Note: the PDK is modified. The flow below ran on ASAP7 with modified .lib files, in which the cells' delays, pin capacitances and power were randomly rescaled. The results are therefore not those of the original ASAP7. The other PDK files (.lef, .gds, wire RC) are unchanged.

===== config.mk =====
export PLATFORM = asap7
export DESIGN_NAME = branch_predictor_bimodal
export DESIGN_NICKNAME = d
export VERILOG_FILES = /design/src/rtl/bp_pkg.sv /design/src/rtl/sat_counter2.sv /design/src/rtl/branch_predictor_bimodal.sv
export SDC_FILE = /design/constraint.sdc
export NUM_CORES = 1
export LEC_CHECK = 0
export BC_NLDM_LIB_FILES = /design/modified/asap7sc7p5t_AO_RVT_FF_nldm_211120.lib /design/modified/asap7sc7p5t_INVBUF_RVT_FF_nldm_220122.lib /design/modified/asap7sc7p5t_OA_RVT_FF_nldm_211120.lib /design/modified/asap7sc7p5t_SIMPLE_RVT_FF_nldm_211120.lib /design/modified/asap7sc7p5t_SEQ_RVT_FF_nldm_220123.lib
export BUFFER_PORTS_ARGS = -buffer_cell BUFx2_ASAP7_75t_R
export CORE_MARGIN = 1.5
export CORE_UTILIZATION = 25
export CORNER = BC
export CTS_CLUSTER_SIZE = 28
export DETAILED_ROUTE_END_ITERATION = 12
export GPL_TIMING_DRIVEN = 0
export PLACE_DENSITY_LB_ADDON = 0.08
export SKIP_LAST_GASP = 1
export SLEW_MARGIN = 10
export SYNTH_ARGS = -nofsm -noshare
export SYNTH_HDL_FRONTEND = slang
export SYNTH_SLANG_ARGS = --single-unit

===== constraint.sdc =====
# times in ps, capacitances in fF
create_clock -name clk -period 195 [get_ports clk]
set_clock_uncertainty 15 [all_clocks]
set_input_delay 39 -clock clk [delete_from_list [all_inputs] [get_ports clk]]
set_output_delay 39 -clock clk [all_outputs]
set_load 3 [all_outputs]

===== src/rtl/bp_pkg.sv =====
`default_nettype none
// ============================================================================
//  Module      : bp_pkg
//  Description : Shared definitions for the bimodal branch predictor:
//                2-bit counter encoding, default table size, the PC
//                don't-care value shared with the hazard FSM and the
//                saturating step function.
//  Revision    : 1.0 - initial release
// ============================================================================
package bp_pkg;

    // 2-bit counter encoding; bit 1 is the predicted direction
    localparam logic [1:0] SNT = 2'b00;   // strong not-taken
    localparam logic [1:0] WNT = 2'b01;   // weak not-taken
    localparam logic [1:0] WT  = 2'b10;   // weak taken
    localparam logic [1:0] ST  = 2'b11;   // strong taken

    // log2 of the default number of table entries
    localparam int DEF_INDEX_BITS = 6;

    // PC value driven by the hazard FSM when no branch is in ID
    localparam logic [31:0] PC_DONT_CARE = 32'h0000_0000;

    // One saturating step towards taken (up=1) or not-taken (up=0)
    function automatic logic [1:0] sat_step(input logic [1:0] cnt, input logic up);
        logic [1:0] res;
        res = cnt;
        if (up) begin
            if (cnt != ST) res = cnt + 2'd1;
        end else begin
            if (cnt != SNT) res = cnt - 2'd1;
        end
        return res;
    endfunction

endpackage
`default_nettype wire


===== src/rtl/sat_counter2.sv =====
`default_nettype none
// ============================================================================
//  Module      : sat_counter2
//  Description : One 2-bit saturating counter cell with enable and
//                direction. Holds its value when not enabled.
//  Revision    : 1.0 - initial release
// ============================================================================
module sat_counter2
    import bp_pkg::*;
#(
    parameter logic [1:0] CNT_INIT = WNT
) (
    input  logic       clk,
    input  logic       reset_n,
    input  logic       en_i,
    input  logic       up_i,
    output logic [1:0] cnt_o
);

    logic [1:0] cnt_q;
    logic [1:0] cnt_d;

    // Next value: step in the requested direction only when enabled
    always_comb begin
        cnt_d = cnt_q;
        if (en_i) cnt_d = sat_step(cnt_q, up_i);
    end

    // Counter register, returns to the initial value on reset
    always_ff @(posedge clk or negedge reset_n) begin
        if (!reset_n) cnt_q <= CNT_INIT;
        else          cnt_q <= cnt_d;
    end

    assign cnt_o = cnt_q;

endmodule
`default_nettype wire


===== src/rtl/branch_predictor_bimodal.sv =====
`default_nettype none
// ============================================================================
//  Module      : branch_predictor_bimodal
//  Description : Bimodal branch predictor. A table of 2-bit saturating
//                counters indexed by halfword-aligned PC bits gives a
//                zero-latency prediction for the branch in ID and trains
//                from the resolved outcome one cycle later. Saturating
//                branch / mispredict counters support performance debug.
//  Revision    : 1.0 - initial release
// ============================================================================
module branch_predictor_bimodal
    import bp_pkg::*;
#(
    parameter int         INDEX_BITS = DEF_INDEX_BITS,
    parameter logic [1:0] CNT_INIT   = WNT,
    parameter int         STAT_BITS  = 16
) (
    input  logic                 clk,
    input  logic                 reset_n,
    input  logic                 lookup_valid,
    input  logic [31:0]          lookup_pc,
    output logic                 predict_taken,
    input  logic                 update_valid,
    input  logic [31:0]          update_pc,
    input  logic                 update_taken,
    input  logic                 update_mispredict,
    output logic [STAT_BITS-1:0] stat_branches,
    output logic [STAT_BITS-1:0] stat_mispredicts
);

    localparam int ENTRIES = 1 << INDEX_BITS;

    localparam logic [0:0] S_IDLE = 1'b0;
    localparam logic [0:0] S_UPD  = 1'b1;

    // Bit 0 is dropped: compressed branches sit on 2-byte boundaries.
    // Bits above INDEX_BITS alias on purpose.
    logic [INDEX_BITS-1:0] lookup_idx;
    logic [INDEX_BITS-1:0] update_idx;
    assign lookup_idx = lookup_pc[INDEX_BITS:1];
    assign update_idx = update_pc[INDEX_BITS:1];

    // Prediction is don't-care when no branch is in ID, and the
    // remaining PC bits carry no index information.
    logic unused_ok;
    assign unused_ok = ^{lookup_valid, lookup_pc[31:INDEX_BITS+1], lookup_pc[0],
                         update_pc[31:INDEX_BITS+1], update_pc[0]};

    logic [1:0] cnt_tbl [ENTRIES];

    generate
        for (genvar gi = 0; gi < ENTRIES; gi++) begin : g_table
            localparam logic [INDEX_BITS-1:0] C_IDX = INDEX_BITS'(gi);
            logic wr_en;
            assign wr_en = update_valid && (update_idx == C_IDX);

            sat_counter2 #(
                .CNT_INIT (CNT_INIT)
            ) u_cnt (
                .clk     (clk),
                .reset_n (reset_n),
                .en_i    (wr_en),
                .up_i    (update_taken),
                .cnt_o   (cnt_tbl[gi])
            );
        end
    endgenerate

    // Read straight from registered state: a same-cycle update to the same
    // entry is not bypassed and shows up the following cycle.
    assign predict_taken = cnt_tbl[lookup_idx][1];

    // ------------------------------------------------------------------
    // Statistics
    // ------------------------------------------------------------------
    logic [STAT_BITS-1:0] stat_br_q, stat_br_d;
    logic [STAT_BITS-1:0] stat_mp_q, stat_mp_d;

    // Saturating increments; a mispredict flag without an update is ignored
    always_comb begin
        stat_br_d = stat_br_q;
        stat_mp_d = stat_mp_q;
        if (update_valid) begin
            if (stat_br_q != '1) stat_br_d = stat_br_q + STAT_BITS'(1);
            if (update_mispredict && (stat_mp_q != '1))
                stat_mp_d = stat_mp_q + STAT_BITS'(1);
        end
    end

    // Statistics registers
    always_ff @(posedge clk or negedge reset_n) begin
        if (!reset_n) begin
            stat_br_q <= '0;
            stat_mp_q <= '0;
        end else begin
            stat_br_q <= stat_br_d;
            stat_mp_q <= stat_mp_d;
        end
    end

    assign stat_branches    = stat_br_q;
    assign stat_mispredicts = stat_mp_q;

    // ------------------------------------------------------------------
    // Update-pipeline tracker (observation only; table writes ignore it)
    // ------------------------------------------------------------------
    logic [0:0] state_q, state_d;
    logic       upd_busy;

    // State register
    always_ff @(posedge clk or negedge reset_n) begin
        if (!reset_n) state_q <= S_IDLE;
        else          state_q <= state_d;
    end

    // Next state: back-to-back updates keep the tracker in UPD
    always_comb begin
        state_d = state_q;
        case (state_q)
            S_IDLE:  state_d = update_valid ? S_UPD : S_IDLE;
            S_UPD:   state_d = update_valid ? S_UPD : S_IDLE;
            default: state_d = S_IDLE;
        endcase
    end

    // Output decode
    always_comb begin
        upd_busy = (state_q == S_UPD);
    end

    a_upd_tracked: assert property (@(posedge clk) disable iff (!reset_n)
        update_valid |=> upd_busy);

endmodule
`default_nettype wire


===== asap7_excerpts/config.mk =====
# From asap7/config.mk (excerpt)
# A value set with ?= is a default, which the design's own settings replace.
export DONT_USE_CELLS          = *x1p*_ASAP7* *xp*_ASAP7*
export DONT_USE_CELLS          += SDF* ICG*
export MIN_ROUTING_LAYER       ?= M2
export MIN_CLK_ROUTING_LAYER   ?= M4
export MAX_ROUTING_LAYER       ?= M7

===== asap7_excerpts/tech.lef =====
# From asap7/lef/asap7_tech_1x_201209.lef (excerpt)
LAYER M2
  TYPE ROUTING ;
  DIRECTION HORIZONTAL ;
  WIDTH 0.018 ;
  PITCH 0.045 0.036 ;
END M2
LAYER M3
  TYPE ROUTING ;
  DIRECTION VERTICAL ;
  PITCH 0.036 ;
  WIDTH 0.018 ;
END M3
LAYER M4
  TYPE ROUTING ;
  DIRECTION HORIZONTAL ;
  PITCH 0.048 ;
  WIDTH 0.024 ;
END M4
LAYER M5
  TYPE ROUTING ;
  DIRECTION VERTICAL ;
  PITCH 0.048 ;
  WIDTH 0.024 ;
END M5
LAYER M6
  TYPE ROUTING ;
  DIRECTION HORIZONTAL ;
  PITCH 0.064 ;
  WIDTH 0.032 ;
END M6
LAYER M7
  TYPE ROUTING ;
  DIRECTION VERTICAL ;
  PITCH 0.064 ;
  WIDTH 0.032 ;
  TYPE ROUTING ;
  DIRECTION VERTICAL ;
END M7
# From asap7/lef/asap7sc7p5t_28_R_1x_220121a.lef (excerpt)
SITE asap7sc7p5t
  CLASS CORE ;
  SIZE 0.054 BY 0.270 ;
END asap7sc7p5t

===== asap7_excerpts/setRC.tcl =====
# From asap7/setRC.tcl (excerpt)
# kohm/um and fF/um, for estimates until the routed wires are extracted.
set_layer_rc -layer M2 -resistance 4.62311E-02 -capacitance 1.84542E-01
set_layer_rc -layer M3 -resistance 3.63251E-02 -capacitance 1.53955E-01
set_layer_rc -layer M4 -resistance 2.03083E-02 -capacitance 1.89434E-01
set_layer_rc -layer M5 -resistance 1.93005E-02 -capacitance 1.71593E-01
set_layer_rc -layer M6 -resistance 1.18619E-02 -capacitance 1.76146E-01
set_layer_rc -layer M7 -resistance 1.25311E-02 -capacitance 1.47030E-01
set_wire_rc -signal -resistance 3.23151E-02 -capacitance 1.73323E-01
set_wire_rc -clock -resistance 5.13971E-02 -capacitance 1.44549E-01

===== asap7_excerpts/modified/cells.lib =====
/* modified .lib (not the original values) */
/* An excerpt, not the whole library; the values are the modified ones that the flow read. Cells:
   for some kinds of gate, the type with the most total area after synthesis of the first run. It
   also covers part of the worst setup path after synthesis of the first run. Delay tables are given
   for some arcs of that path, cut to the rows and columns near its slews and loads. Where several
   tables fit an arc's edges, the slowest sets its delay; tables that set no delay on this path are
   left out. Further tables are examples, with their first few index points only. All files have the
   units and conditions of the first. Other cells, attributes and tables are omitted. */
/* /design/modified/asap7sc7p5t_AO_RVT_FF_nldm_211120.lib (modified) */
library (asap7sc7p5t_AO_RVT_FF_nldm_211120) {
  delay_model : table_lookup;
  capacitive_load_unit (1,ff);
  leakage_power_unit : "1pW";
  time_unit : "1ps";
  voltage_unit : "1V";
  nom_voltage : 0.77;
  lu_table_template (delay_template_7x7_x1) {
    variable_1 : input_net_transition;
    variable_2 : total_output_net_capacitance;
  }
  power_lut_template (power_template_7x7_x1) {
    variable_1 : input_transition_time;
    variable_2 : total_output_net_capacitance;
  }
  cell (AO21x1_ASAP7_75t_R) {
    area : 0.08748;
    leakage_power () {
      value : 106.62;
    }
    pin (Y) {
      direction : output;
      function : "(A1 * A2) + (B)";
      max_capacitance : 46.08;
      timing () {
        related_pin : "A1";
        timing_sense : positive_unate;
        timing_type : combinational;
        cell_rise (delay_template_7x7_x1) {
          index_1 ("5, 10");
          index_2 ("0.72, 1.44");
          values ( \
            "9.10607, 10.7859", \
            "9.75446, 11.4371" \
          );
        }
      }
      internal_power () {
        related_pin : "B";
        when : "(!A1 * !A2)";
        rise_power (power_template_7x7_x1) {
          index_1 ("5, 10");
          index_2 ("0.72, 1.44");
          values ( \
            "0.205529, 0.215198", \
            "0.19566, 0.203617" \
          );
        }
      }
    }
    pin (A1) {
      direction : input;
      capacitance : 0.73781;
    }
    pin (A2) {
      direction : input;
      capacitance : 0.754666;
    }
    pin (B) {
      direction : input;
      capacitance : 0.755011;
    }
  }
}
/* /design/modified/asap7sc7p5t_INVBUF_RVT_FF_nldm_220122.lib (modified) */
library (asap7sc7p5t_INVBUF_RVT_FF_nldm_211120) {
  lu_table_template (delay_template_7x7_x1) {
    variable_1 : input_net_transition;
    variable_2 : total_output_net_capacitance;
  }
  cell (BUFx2_ASAP7_75t_R) {
    area : 0.0729;
    leakage_power () {
      value : 122.64;
    }
    pin (Y) {
      direction : output;
      function : "A";
      max_capacitance : 92.16;
      timing () {
        related_pin : "A";
        timing_sense : positive_unate;
        timing_type : combinational;
        cell_rise (delay_template_7x7_x1) {
          index_1 ("10, 20");
          index_2 ("5.76, 11.52, 23.04, 46.08");
          values ( \
            "12.887, 17.6973, 27.1528, 45.9938", \
            "14.5659, 19.3756, 28.8377, 47.6763" \
          );
        }
      }
    }
    pin (A) {
      direction : input;
      capacitance : 0.698221;
    }
  }
  cell (INVx1_ASAP7_75t_R) {
    area : 0.04374;
    leakage_power () {
      value : 31.9639;
    }
    pin (Y) {
      direction : output;
      function : "!A";
      max_capacitance : 46.08;
      timing () {
        related_pin : "A";
        timing_sense : negative_unate;
        timing_type : combinational;
        cell_rise (delay_template_7x7_x1) {
          index_1 ("5, 10");
          index_2 ("0.72, 1.44, 2.88");
          values ( \
            "4.47881, 6.18182, 9.51658", \
            "5.75337, 7.632, 10.9517" \
          );
        }
      }
    }
    pin (A) {
      direction : input;
      capacitance : 1.05292;
    }
  }
}
/* /design/modified/asap7sc7p5t_OA_RVT_FF_nldm_211120.lib (modified) */
library (asap7sc7p5t_OA_RVT_FF_nldm_211120) {
  lu_table_template (delay_template_7x7_x1) {
    variable_1 : input_net_transition;
    variable_2 : total_output_net_capacitance;
  }
  cell (OA211x2_ASAP7_75t_R) {
    area : 0.11664;
    pin (Y) {
      direction : output;
      function : "(A1 * B * C) + (A2 * B * C)";
      max_capacitance : 92.16;
      timing () {
        related_pin : "C";
        timing_sense : positive_unate;
        timing_type : combinational;
        when : "(A1 * A2 * B)";
        cell_fall (delay_template_7x7_x1) {
          index_1 ("5, 10");
          index_2 ("1.44, 2.88, 5.76");
          values ( \
            "17.9148, 19.8317, 22.8773", \
            "18.9226, 20.8483, 23.9022" \
          );
        }
      }
    }
    pin (A1) {
      direction : input;
      capacitance : 0.687281;
    }
    pin (A2) {
      direction : input;
      capacitance : 0.724432;
    }
    pin (B) {
      direction : input;
      capacitance : 0.555012;
    }
    pin (C) {
      direction : input;
      capacitance : 0.568021;
    }
  }
  cell (OAI21x1_ASAP7_75t_R) {
    area : 0.11664;
    leakage_power () {
      value : 108.058;
    }
    pin (Y) {
      direction : output;
      function : "(!A1 * !A2) + (!B)";
      max_capacitance : 46.08;
    }
    pin (A1) {
      direction : input;
      capacitance : 1.5738;
    }
    pin (A2) {
      direction : input;
      capacitance : 1.37023;
    }
    pin (B) {
      direction : input;
      capacitance : 1.75119;
    }
  }
}
/* /design/modified/asap7sc7p5t_SIMPLE_RVT_FF_nldm_211120.lib (modified) */
library (asap7sc7p5t_SIMPLE_RVT_FF_nldm_250407) {
  lu_table_template (delay_template_7x7) {
    variable_1 : input_net_transition;
    variable_2 : total_output_net_capacitance;
  }
  power_lut_template (power_template_7x7) {
    variable_1 : input_transition_time;
    variable_2 : total_output_net_capacitance;
  }
  cell (AND3x1_ASAP7_75t_R) {
    area : 0.08748;
    cell_leakage_power : 54.81;
    leakage_power () {
      value : 54.81;
    }
    pin (Y) {
      direction : output;
      function : "(A * B * C)";
      max_capacitance : 46.08;
    }
    pin (A) {
      direction : input;
      capacitance : 0.875451;
    }
    pin (B) {
      direction : input;
      capacitance : 0.820679;
    }
    pin (C) {
      direction : input;
      capacitance : 0.864859;
    }
  }
  cell (AND5x1_ASAP7_75t_R) {
    area : 0.11664;
    pin (Y) {
      direction : output;
      function : "(A * B * C * D * E)";
      max_capacitance : 368.64;
      timing () {
        related_pin : "B";
        timing_sense : positive_unate;
        timing_type : combinational;
        cell_fall (delay_template_7x7) {
          index_1 ("5, 10");
          index_2 ("5.76, 11.52, 23.04");
          values ( \
            "15.4909, 23.3878, 39.0909", \
            "16.5206, 24.4218, 40.1276" \
          );
        }
      }
    }
    pin (A) {
      direction : input;
      capacitance : 0.758147;
    }
    pin (B) {
      direction : input;
      capacitance : 0.698192;
    }
    pin (C) {
      direction : input;
      capacitance : 0.696299;
    }
    pin (D) {
      direction : input;
      capacitance : 0.695867;
    }
    pin (E) {
      direction : input;
      capacitance : 0.750943;
    }
  }
  cell (NAND2x1_ASAP7_75t_R) {
    area : 0.08748;
    cell_leakage_power : 53.3066;
    leakage_power () {
      value : 53.3066;
    }
    pin (Y) {
      direction : output;
      function : "(!A) + (!B)";
      max_capacitance : 46.08;
      timing () {
        related_pin : "B";
        timing_sense : negative_unate;
        timing_type : combinational;
        cell_fall (delay_template_7x7) {
          index_1 ("20, 40, 80");
          index_2 ("0.72, 1.44, 2.88");
          values ( \
            "5.64485, 7.469, 10.3679", \
            "6.76039, 9.20843, 13.0429", \
            "7.8693, 11.0319, 16.1749" \
          );
        }
      }
      internal_power () {
        related_pin : "B";
        rise_power (power_template_7x7) {
          index_1 ("5, 10, 20");
          index_2 ("0.72, 1.44");
          values ( \
            "0.352229, 0.3851", \
            "0.321254, 0.349773", \
            "0.310303, 0.327364" \
          );
        }
      }
    }
    pin (A) {
      direction : input;
      capacitance : 1.38109;
    }
    pin (B) {
      direction : input;
      capacitance : 1.3831;
    }
  }
  cell (NOR2x1_ASAP7_75t_R) {
    area : 0.08748;
    cell_leakage_power : 43.1205;
    leakage_power () {
      value : 43.1205;
    }
    pin (Y) {
      direction : output;
      function : "(!A * !B)";
      max_capacitance : 46.08;
      timing () {
        related_pin : "A";
        timing_sense : negative_unate;
        timing_type : combinational;
        cell_rise (delay_template_7x7) {
          index_1 ("5, 10, 20");
          index_2 ("0.72, 1.44, 2.88");
          values ( \
            "6.79579, 8.68784, 12.3885", \
            "8.01646, 9.9689, 13.688", \
            "9.58907, 11.9169, 16.0495" \
          );
        }
      }
    }
    pin (A) {
      direction : input;
      capacitance : 1.3618;
    }
    pin (B) {
      direction : input;
      capacitance : 1.38024;
    }
  }
  cell (OR3x1_ASAP7_75t_R) {
    area : 0.08748;
    cell_leakage_power : 51.6928;
    leakage_power () {
      value : 51.6928;
    }
    pin (Y) {
      direction : output;
      function : "(A) + (B) + (C)";
      max_capacitance : 46.08;
      timing () {
        related_pin : "C";
        timing_sense : positive_unate;
        timing_type : combinational;
        cell_fall (delay_template_7x7) {
          index_1 ("5, 10");
          index_2 ("2.88, 5.76");
          values ( \
            "16.7419, 21.392", \
            "17.2978, 21.9513" \
          );
        }
      }
    }
    pin (A) {
      direction : input;
      capacitance : 0.83673;
    }
    pin (B) {
      direction : input;
      capacitance : 0.784879;
    }
    pin (C) {
      direction : input;
      capacitance : 0.827223;
    }
  }
  cell (TIEHIx1_ASAP7_75t_R) {
    area : 0.04374;
    cell_leakage_power : 0.908088;
    leakage_power () {
      value : 0.908088;
    }
    pin (H) {
      direction : output;
      function : "1";
    }
  }
  cell (XNOR2x2_ASAP7_75t_R) {
    area : 0.16038;
    cell_leakage_power : 140.472;
    leakage_power () {
      value : 140.472;
    }
    pin (Y) {
      direction : output;
      function : "(A * B) + (!A * !B)";
      max_capacitance : 92.16;
      timing () {
        related_pin : "A";
        timing_sense : non_unate;
        timing_type : combinational;
        cell_rise (delay_template_7x7) {
          index_1 ("5, 10");
          index_2 ("1.44, 2.88");
          values ( \
            "13.0632, 14.4917", \
            "13.7911, 15.223" \
          );
        }
      }
    }
    pin (A) {
      direction : input;
      capacitance : 1.43938;
    }
    pin (B) {
      direction : input;
      capacitance : 1.34907;
    }
  }
}
/* /design/modified/asap7sc7p5t_SEQ_RVT_FF_nldm_220123.lib (modified) */
library (asap7sc7p5t_SEQ_RVT_FF_nldm_220123) {
  lu_table_template (delay_template_7x7) {
    variable_1 : input_net_transition;
    variable_2 : total_output_net_capacitance;
  }
  power_lut_template (passive_power_template_7x1) {
    variable_1 : input_transition_time;
  }
  cell (DFFASRHQNx1_ASAP7_75t_R) {
    area : 0.37908;
    leakage_power () {
      value : 204.018;
    }
    pin (QN) {
      direction : output;
      function : "IQN";
      max_capacitance : 46.08;
      timing () {
        related_pin : "CLK";
        timing_sense : non_unate;
        timing_type : rising_edge;
        cell_rise (delay_template_7x7) {
          index_1 ("5, 10");
          index_2 ("0.72, 1.44, 2.88");
          values ( \
            "27.3385, 29.9521, 34.266", \
            "28.4597, 31.0807, 35.3967" \
          );
        }
      }
    }
    pin (CLK) {
      direction : input;
      capacitance : 0.644035;
      internal_power () {
        when : "(!D * !RESETN * !SETN * !QN)";
        rise_power (passive_power_template_7x1) {
          index_1 ("5, 10, 20");
          values ( \
            "0.351225, 0.346143, 0.341221" \
          );
        }
      }
    }
    pin (D) {
      direction : input;
      capacitance : 0.797989;
    }
    pin (RESETN) {
      direction : input;
      capacitance : 1.02772;
    }
    pin (SETN) {
      direction : input;
      capacitance : 1.49051;
    }
    ff (IQN,IQNN) {
      clear : "!SETN";
      clocked_on : "CLK";
      next_state : "!D";
      preset : "!RESETN";
    }
  }
}

Results with the modified .lib:
======== Cells and area after synthesis of the first run, for the excerpt's cell types ========
instances and area
  cell              count  area (sq um)
  DFFASRHQNx1       160    60.653
  AO21x1            131    11.460
  NAND2x1           117    10.235
  OAI21x1           80     9.331
  AND3x1            83     7.261
  INVx1             145    6.342
  BUFx2             60     4.374
  NOR2x1            49     4.287
  OA211x2           30     3.499
  XNOR2x2           18     2.887
  OR3x1             13     1.137
  AND5x1            1      0.117
  TIEHIx1           1      0.044
  other types (17)  212    23.459
  total             1,100  145.086

======== Slew, load and delay along the worst setup path after synthesis of the first run ========
Ideal clock, no wire load.
launch
  path kind ............................... in2out
  arrival at the input port ............... 39.0 ps
arc by arc
  cell     timing arc  edges       input slew (ps)  load (fF)  arc delay (ps)
  BUFx3    A->Y        rise->rise  0.0              11.82      12.6
  BUFx2    A->Y        rise->rise  16.4             13.81      20.7
  NAND2x1  B->Y        rise->fall  27.1             0.56       5.6
  OA211x2  C->Y        fall->fall  7.3              0.67       17.3
  OR5x1    D->Y        fall->fall  6.1              0.68       19.6
  AND5x1   B->Y        fall->fall  7.0              0.83       9.1
  OR3x1    C->Y        fall->fall  4.4              3.00       16.9
end of the path
  data arrival time ....................... 140.7 ps
  required time ........................... 141.0 ps
  path slack .............................. 0.3 ps

Results with the modified .lib:
==> summary.txt, run 1 <==
Run status
  – Run status: finished, violations left
  – Violated checks: setup timing

Floorplan
  – Die Ht: 27.1 um
  – Core area: 571 um2
  – Initial Utilization: ~25%
  – Die Wd: 27.1 um
  – FP Rows: 88
  – Io pins: 103
  – Die ar.: 734 um2

Cells and area
  – Layout cell share with drive strength beyond 1: 23.5%
  – Final core utilization: 29.6%
  – Fillers: 2,743
  – Synthesis-to-layout area growth: 16.3%
  – Post-layout net count: 1,400
  – # diodes: 0
  – Area of the multi-input gates: 73.5 um2
  – Finished Cell Area: 169 um2
  – Reg area: 60.7 um2

Timing
  – Slew HR: approximately 44%
  – Setup_tns: -39.3 ps
  – Hold Vio Cnt, Final: 0
  – Fmax: 4.27 GHz
  – RSZ-0062 raised after global routing: yes
  – Final Slew Violations: 0
  – Tcrit/Tclk final: 120%
  – Final setup fails: 1
  – Final WS setup: -39.3 ps
  – Slew @ Worst Pin: about 180 ps
  – Crit path time final: 234 ps

Critical path
  – Arr. time, crit path: 180 ps
  – Worst Setup End Kind: output pin
  – Worst R2R Setup Slack: 9 ps
  – Max FO, Critical Path: 8
  – Req. time, crit path: roughly 140 ps
  – Startpoint types: input port
  – Setup CP Type: input port to output pin

Synthesis
  – Compound-cell area share of the yosys netlist: 26.4%
  – Netlist cell types: 30
  – Synthesized cell area: approximately 150 um2
  – Yosys reg bits: between 150 and 200
  – Ys flop type: DFFASRHQNx1
  – Synth warnings: 1
  – Simple-Gate Fraction of Synth Area: 22.1%
  – Synthesized instance count: 1,100
  – Largest family of logic cells by synthesized area: compound AO/OA/AOI/OAI gates
  – XOR/XNOR Fraction of Synth Area: 2.23%
  – Fraction of registers with async set/reset: between 90% and 100%
  – Adder-cell area share of the yosys netlist: 0%
  – Seq/Total Area, Yosys: between 40% and 50%
  – Avg Inst Size Synth: 0.132 um2

Detailed routing
  – Via-to-Cell Ratio: 7.25
  – Remaining antenna violation count: 0
  – 1st-pass router iterations: 3
  – M4 wire len: 234 um
  – Sum of routed wire segments on M2: 1870 um
  – Drt wl/cell: 2.75 um
  – DR DRC count: 0
  – M3 Wirelength: approximately 2000 um
  – Iter 0 DRT Violations: 193
  – Final WL: 4180 um
  – DR vias: 11,000

Global route
  – Remaining Overflow, GRT: 0
  – Vias in the first global route: 9,653
  – Pin count of the biggest net entering global routing: between 50 and 60
  – Global-route wire length before repair: 6070 um
  – GR Util All Layers: 6.96%

Placement
  – DP Area: 161 um2
  – Port bufs: 43
  – RePlAce Congestion: 0.561
  – Post-detail-place hpwl: 2980 um

Power and ir drop
  – Pwr Density: 30,700 nW/um2
  – VDD IR max: 11,900 uV
  – Tot Pwr: 5180 uW
  – Leakage: 0.103 uW

Worst hold path
  – Hold Path Class: input port to asynchronous set/reset pin

Clocking
  – Root buf cell: BUFx8
  – H-tree Lvls: 4
  – Total CTS buffers: 17
  – Longest Clk Path Bufs: 2
  – Clock Latency Late Sink: 45 ps
  – CTS tree: built
  – Clock sinks: 160
  – Clock transition at the registers of the reported paths: 7 ps

Job
  – Max_cap viols: 0
critical path: stages:
cell	delay [ps]
BUFx2	10
INVx1	11
NOR2x1	31
OA211x2	30
OR5x1	20
AND4x1	8
OR3x1	15
BUFx3	10
path summary, 6_finish.rpt:
kind,depth (start not counted),endpoint,start
max,8,predict_taken,lookup_pc[3]
min,2,g_table[57].u_cnt.cnt_o[1],reset_n
max reg2reg,6,stat_branches[11],stat_branches[1]
min reg2reg,1,stat_branches[15],stat_branches[14]
max in group asynchronous,4,g_table[38].u_cnt.cnt_o[0],reset_n
min in group clk,4,stat_mispredicts[1],update_mispredict
layout by cell type (no fill, tap or decap), types with 6 or more instances in the layout:
cell type / synthesis / routed
DFFASRHQNx1: 160 / 160
TIEHIx1: 1 / 160
INVx1: 145 / 144
AO21x1: 131 / 131
NAND2x1: 117 / 117
BUFx2: 60 / 106
AND3x1: 83 / 83
OAI21x1: 80 / 80
AND2x2: 53 / 53
OA21x2: 53 / 53
NOR2x1: 49 / 49
AO221x1: 36 / 36
OA211x2: 30 / 30
XNOR2x2: 18 / 18
AOI21x1: 18 / 18
BUFx16f: 0 / 18
OR3x1: 13 / 13
AND4x1: 11 / 11
OR5x1: 9 / 9
OR4x1: 7 / 7
OR2x2: 7 / 7
BUFx3: 1 / 6
INVx2: 1 / 6
area by class of cell:
class / count / area share [%]
inverter: 146 / 3.80
timing repair buffer: 52 / 2.60
clock inverter: 8 / 0.320
multi-input combinational: 732 / 43.6
sequential: 160 / 35.9
tie: 160 / 4.15
buffer: 61 / 2.64
clock buffer: 24 / 3.96
tap: 176 / 3.04
metrics by stage:
stage / std cells / setup slack, ps / hold slack, ps
after global routing: 1519 / -39.3 / 4.00
after floorplan: 1259 / 0.270 / 4.91
after CTS: 1518 / -40.2 / 1.52
after global placement: 1478 / -143 / 16.5
after detailed placement: 1480 / -35.0 / 15.8
final: 1519 / -39.3 / 4.31
metal layers:
layer / share of wire [%] / vias to the layer above / GRT usage, %
M1: - / 4040 / -
M2: 45 / 6509 / 16.8
M3: 48 / 409 / 13.4
M4: 5.6 / 50 / 1.93
M5: 1.9 / 0 / 1.83
M6: 0 / 0 / 0
M7: 0 / - / 0
what timing repair did:
action / 4_1_cts / 5_1_grt
setup buffers: 3 / 1
pin swaps: 6 / 0
endpoints found under the setup margin: 1 / 1
hold endpoints to repair: 5 / 0
hold buffers: 3 / 0
resized for setup: 1 / 1
state kept, by name (all words and copies together) (netlist names):
signal	cells
stat_mispredicts	16
g_table.u_cnt.cnt_o	128
stat_branches	16
Yosys cell counts (13+ instances only):
master | instances | area share (%)
AO221x1 | 36 | 3.6
BUFx2 | 60 | 3.0
INVx1 | 145 | 4.4
DFFASRHQNx1 | 160 | 42
OA21x2 | 53 | 3.7
OR3x1 | 13 | 0.78
AOI21x1 | 18 | 1.4
OAI21x1 | 80 | 6.4
AND3x1 | 83 | 5.0
AND2x2 | 53 | 3.2
NOR2x1 | 49 | 3.0
OA211x2 | 30 | 2.4
NAND2x1 | 117 | 7.1
AO21x1 | 131 | 7.9
XNOR2x2 | 18 | 2.0
cells by family after synthesis:
| family | count (synthesis) |
|---|---|
| flip-flops | 160 |
| buffers and inverters | 207 |
| XOR/XNOR | 20 |
| other | 1 |
| AO/OA/AOI/OAI | 355 |
| AND/OR/NAND/NOR | 357 |
report_power, final:
| part | switching [uW] | internal, uW |
|---|---|---|
| registers | 223 | 1400 |
| logic | 599 | 606 |
| clock network | 697 | 1650 |
No activity file was read; power rests on OpenSTA's default activity.
==> inputs of run 2 (changes only) <==
Settings changed: ABC_AREA set to 1.
Results with the modified .lib:
==> run 2 against run 1 <==
  * The run still ends with setup timing unresolved
  * Critical path depth did not move
  * Clock power increased by 7%
  * Worst hold slack worse by 1.4 ps
==> summary.txt, run 2 <==
Cells and area
  – Layout cell share with drive strength beyond 1: 35.7%
  – Post-layout net count: 1,396
  – Synthesis-to-layout area growth: 17.7%
  – Final Instance Count excl. Fillers: ~1,500
  – Max FFs per register: 128
  – Fillers: 2,650
  – # diodes: 0
  – Most frequent cells in the layout: INVx1 (161), DFFASRHQNx1 (160), TIEHIx1 (160)
  – Commonest non-fill, non-tap cell in the layout: INVx1

Timing
  – Min Hold Slack: around 2.9 ps
  – Fmax: 4.75 GHz
  – Slew @ Worst Pin: roughly 150 ps
  – Hold Vio Cnt, Final: 0
  – Final WS setup: -15.3 ps
  – Final setup fails: 1
  – Slew HR: 53.7%
  – Crit path time final: roughly 210 ps
  – RSZ-0062 raised after global routing: yes
  – Tcrit/Tclk final: 108%
  – Final Slew Violations: 0

Critical path
  – Setup CP Type: flip-flop to output pin
  – Crit path max-delay cell type: DFFASRHQNx1
  – Max FO, Critical Path: 3
  – Req. time, crit path: 141 ps
  – Cells along the critical path: INVx1 -> OA21x2 -> NAND2x1 -> AND3x1 -> OAI21x1 -> OAI21x1 -> OAI22x1 -> BUFx3
  – Cell repeated most along the worst path: OAI21x1
  – Startpoint types: flip-flop
  – Reg2reg path depth: 8
  – Worst Setup End Kind: output pin
  – Arr. time, crit path: ~160 ps
  – Worst path max stage delay: 36 ps

Power and ir drop
  – Clock power share: 45.3%
  – Sw Share: 31.0%
  – Pwr Density: 32,600 nW/um2
  – VDD IR max: a little under 10,000 uV
  – Tot Pwr: 5520 uW
  – Internal Power: 3810 uW
  – Sequential power share: 30.3%
  – Share of power burned in combinational logic: 24.4%
  – Switch Pwr: 1710 uW
  – Leakage: 0.108 uW

Synthesis
  – Cell taking the most area after synthesis: DFFASRHQNx1
  – Ys flop type: DFFASRHQNx1
  – Synth warnings: 1
  – Synthesized instance count: 1,086
  – Count leader, synth: INVx1
  – Avg Inst Size Synth: 0.132 um2
  – Synth top cells by count: INVx1 (167), DFFASRHQNx1 (160), OA21x2 (116), AO21x1 (109), AND2x2 (86)
  – Top cell type's share of synthesized area: a little over two fifths
  – Fraction of registers with async set/reset: 100%
  – Synthesized cell area: 144 um2
  – Netlist cell types: 36
  – Yosys reg bits: 160
  – Seq/Total Area, Yosys: 42.2%
  – Top cells by area, synth: DFFASRHQNx1 (42%), OA21x2 (8.2%), AO21x1 (6.6%)

Global route
  – GR Util All Layers: 6.55%
  – Global-route wire length before repair: 5720 um
  – Pin count of the biggest net entering global routing: 54
  – Vias in the first global route: approximately 9,200
  – Remaining Overflow, GRT: 0

Floorplan
  – Die Wd: ~27 um
  – Initial Utilization: about a quarter
  – Die ar.: 727 um2
  – FP Rows: 88
  – Core area: roughly 570 um2
  – Io pins: 103
  – Die Ht: 27.0 um

Placement
  – Dpl ws: -16.1 ps
  – Port bufs: 45
  – Post-detail-place hpwl: 2810 um
  – Placed insts: roughly 1,500
  – RePlAce Congestion: about 0.56

Detailed routing
  – Drt wl/cell: 2.56 um
  – Via-to-Cell Ratio: 6.89
  – M4 wire len: 194 um
  – Iter 0 DRT Violations: 243
  – M3 Wirelength: 1850 um
  – Remaining antenna violation count: 0
  – DR DRC count: 0
  – 1st-pass router iterations: 3
  – Final WL: between 3000 and 4000 um
  – Sum of routed wire segments on M2: 1750 um
  – DR vias: 10,400

Clocking
  – Root buf cell: BUFx8
  – Total CTS buffers: 17
  – H-tree Lvls: 4
  – Longest Clk Path Bufs: 2
  – CTS tree: built
  – Clock Latency Late Sink: approximately 48 ps
  – Clock sinks: 160
  – Clock transition at the registers of the reported paths: 9 ps

Run status
  – Run status: finished, violations left
  – Violated checks: setup timing

Worst hold path
  – Hold Path Class: input port to flip-flop
  – Hold path depth: 3

Job
  – Max_cap viols: 0
==> run 2: changes by cell type in the layout (fill, tap and decap cells not counted), sizes merged, moves of 13 or more <==
cell / previous run / this run
BUF: 137 / 124
AO221: 36 / 0
OAI21: 80 / 38
OA211: 30 / 75
INV: 154 / 201
OA21: 53 / 116
AO21: 131 / 110
AOI21: 18 / 67
NAND2: 117 / 60
OR3: 17 / 1
AND3: 83 / 51
XOR2: 0 / 20
AND2: 53 / 87
XNOR2: 20 / 0
==> run 2: power by group through the flow <==
stage / clock [uW] / sequential (uW) / combinational [uW]
after floorplan: 0 / 1660 / 1050
after global placement: 0 / 1700 / 1310
after detailed placement: 0 / 1680 / 1330
after CTS: 2530 / 1670 / 1350
after global routing: 2580 / 1680 / 1410
final: 2500 / 1670 / 1350
==> run 2: worst max-delay path, delay by kind of cell, from the launching register on <==
kind | cells | cell delay [ps]
flip-flops | 1 | 36
AND/OR/NAND/NOR | 2 | 20
buffers and inverters | 2 | 23
AO/OA/AOI/OAI | 4 | 33
==> run 2: metrics by stage <==
stage | util, % | area [um2] | setup TNS (ps)
global route | 29.7 | 169 | -22.8
finish | 29.7 | 169 | -15.3
CTS | 29.7 | 169 | -20.3
floorplan | - | 151 | 0
global placement | 28.0 | 159 | -12983
detailed placement | 28.1 | 160 | -16.1
==> run 2: path summary, 6_finish.rpt <==
| path | endpoint | slack (ps) | startpoint |
|---|---|---|---|
| worst max-delay path | predict_taken | -15 | g_table[3].u_cnt.cnt_o[1] |
| worst min-delay path | stat_mispredicts[15] | 3 | update_valid |
| worst max register to register | stat_branches[4] | 23 | stat_branches[6] |
| worst min register to register | stat_branches[15] | 13 | stat_branches[15] |
| max in group asynchronous | g_table[26].u_cnt.cnt_o[0] | 37 | reset_n |
| min in group asynchronous | g_table[55].u_cnt.cnt_o[0] | 7 | reset_n |
==> run 2: cell type report <==
class / instances / area, um2 / share of cell area (%)
multi-input cells: 694 / 70.9 / 42.0
flip-flops and latches: 160 / 60.7 / 35.9
inverters: 191 / 8.91 / 5.27
tie cells: 160 / 7.00 / 4.14
clock buffers: 22 / 6.81 / 4.03
repair buffers: 62 / 5.44 / 3.22
well taps: 176 / 5.13 / 3.04
plain buffers: 40 / 3.22 / 1.91
clock inverters: 10 / 0.904 / 0.535
==> run 2: logic make-up after synthesis <==
logic type	Yosys count	synth area share [%]
other cells	1	0.0305
compound gates	415	30.5
fa+ha+maj	3	0.274
xor+xnor	20	2.28
simple gates	256	16.2
flops	160	42.2
buf+inv	231	8.39
==> run 2: per-layer routing <==
metal	GRT usage [%]	vias to the layer above	part of all wire, %
M1	-	3924	-
M2	15.9	6115	45
M3	12.6	336	48
M4	1.71	57	5.0
M5	1.76	0	2.0
M6	0	0	0
M7	0	-	0
==> run 2: timing repair <==
item | 4_1_cts | 5_1_grt
setup buffers | 5 | 4
hold buffers | 5 | 0
pin swaps | 4 | 0
endpoints found under the hold margin | 21 | 0
resized for setup | 6 | 2
setup endpoints to repair | 1 | 1
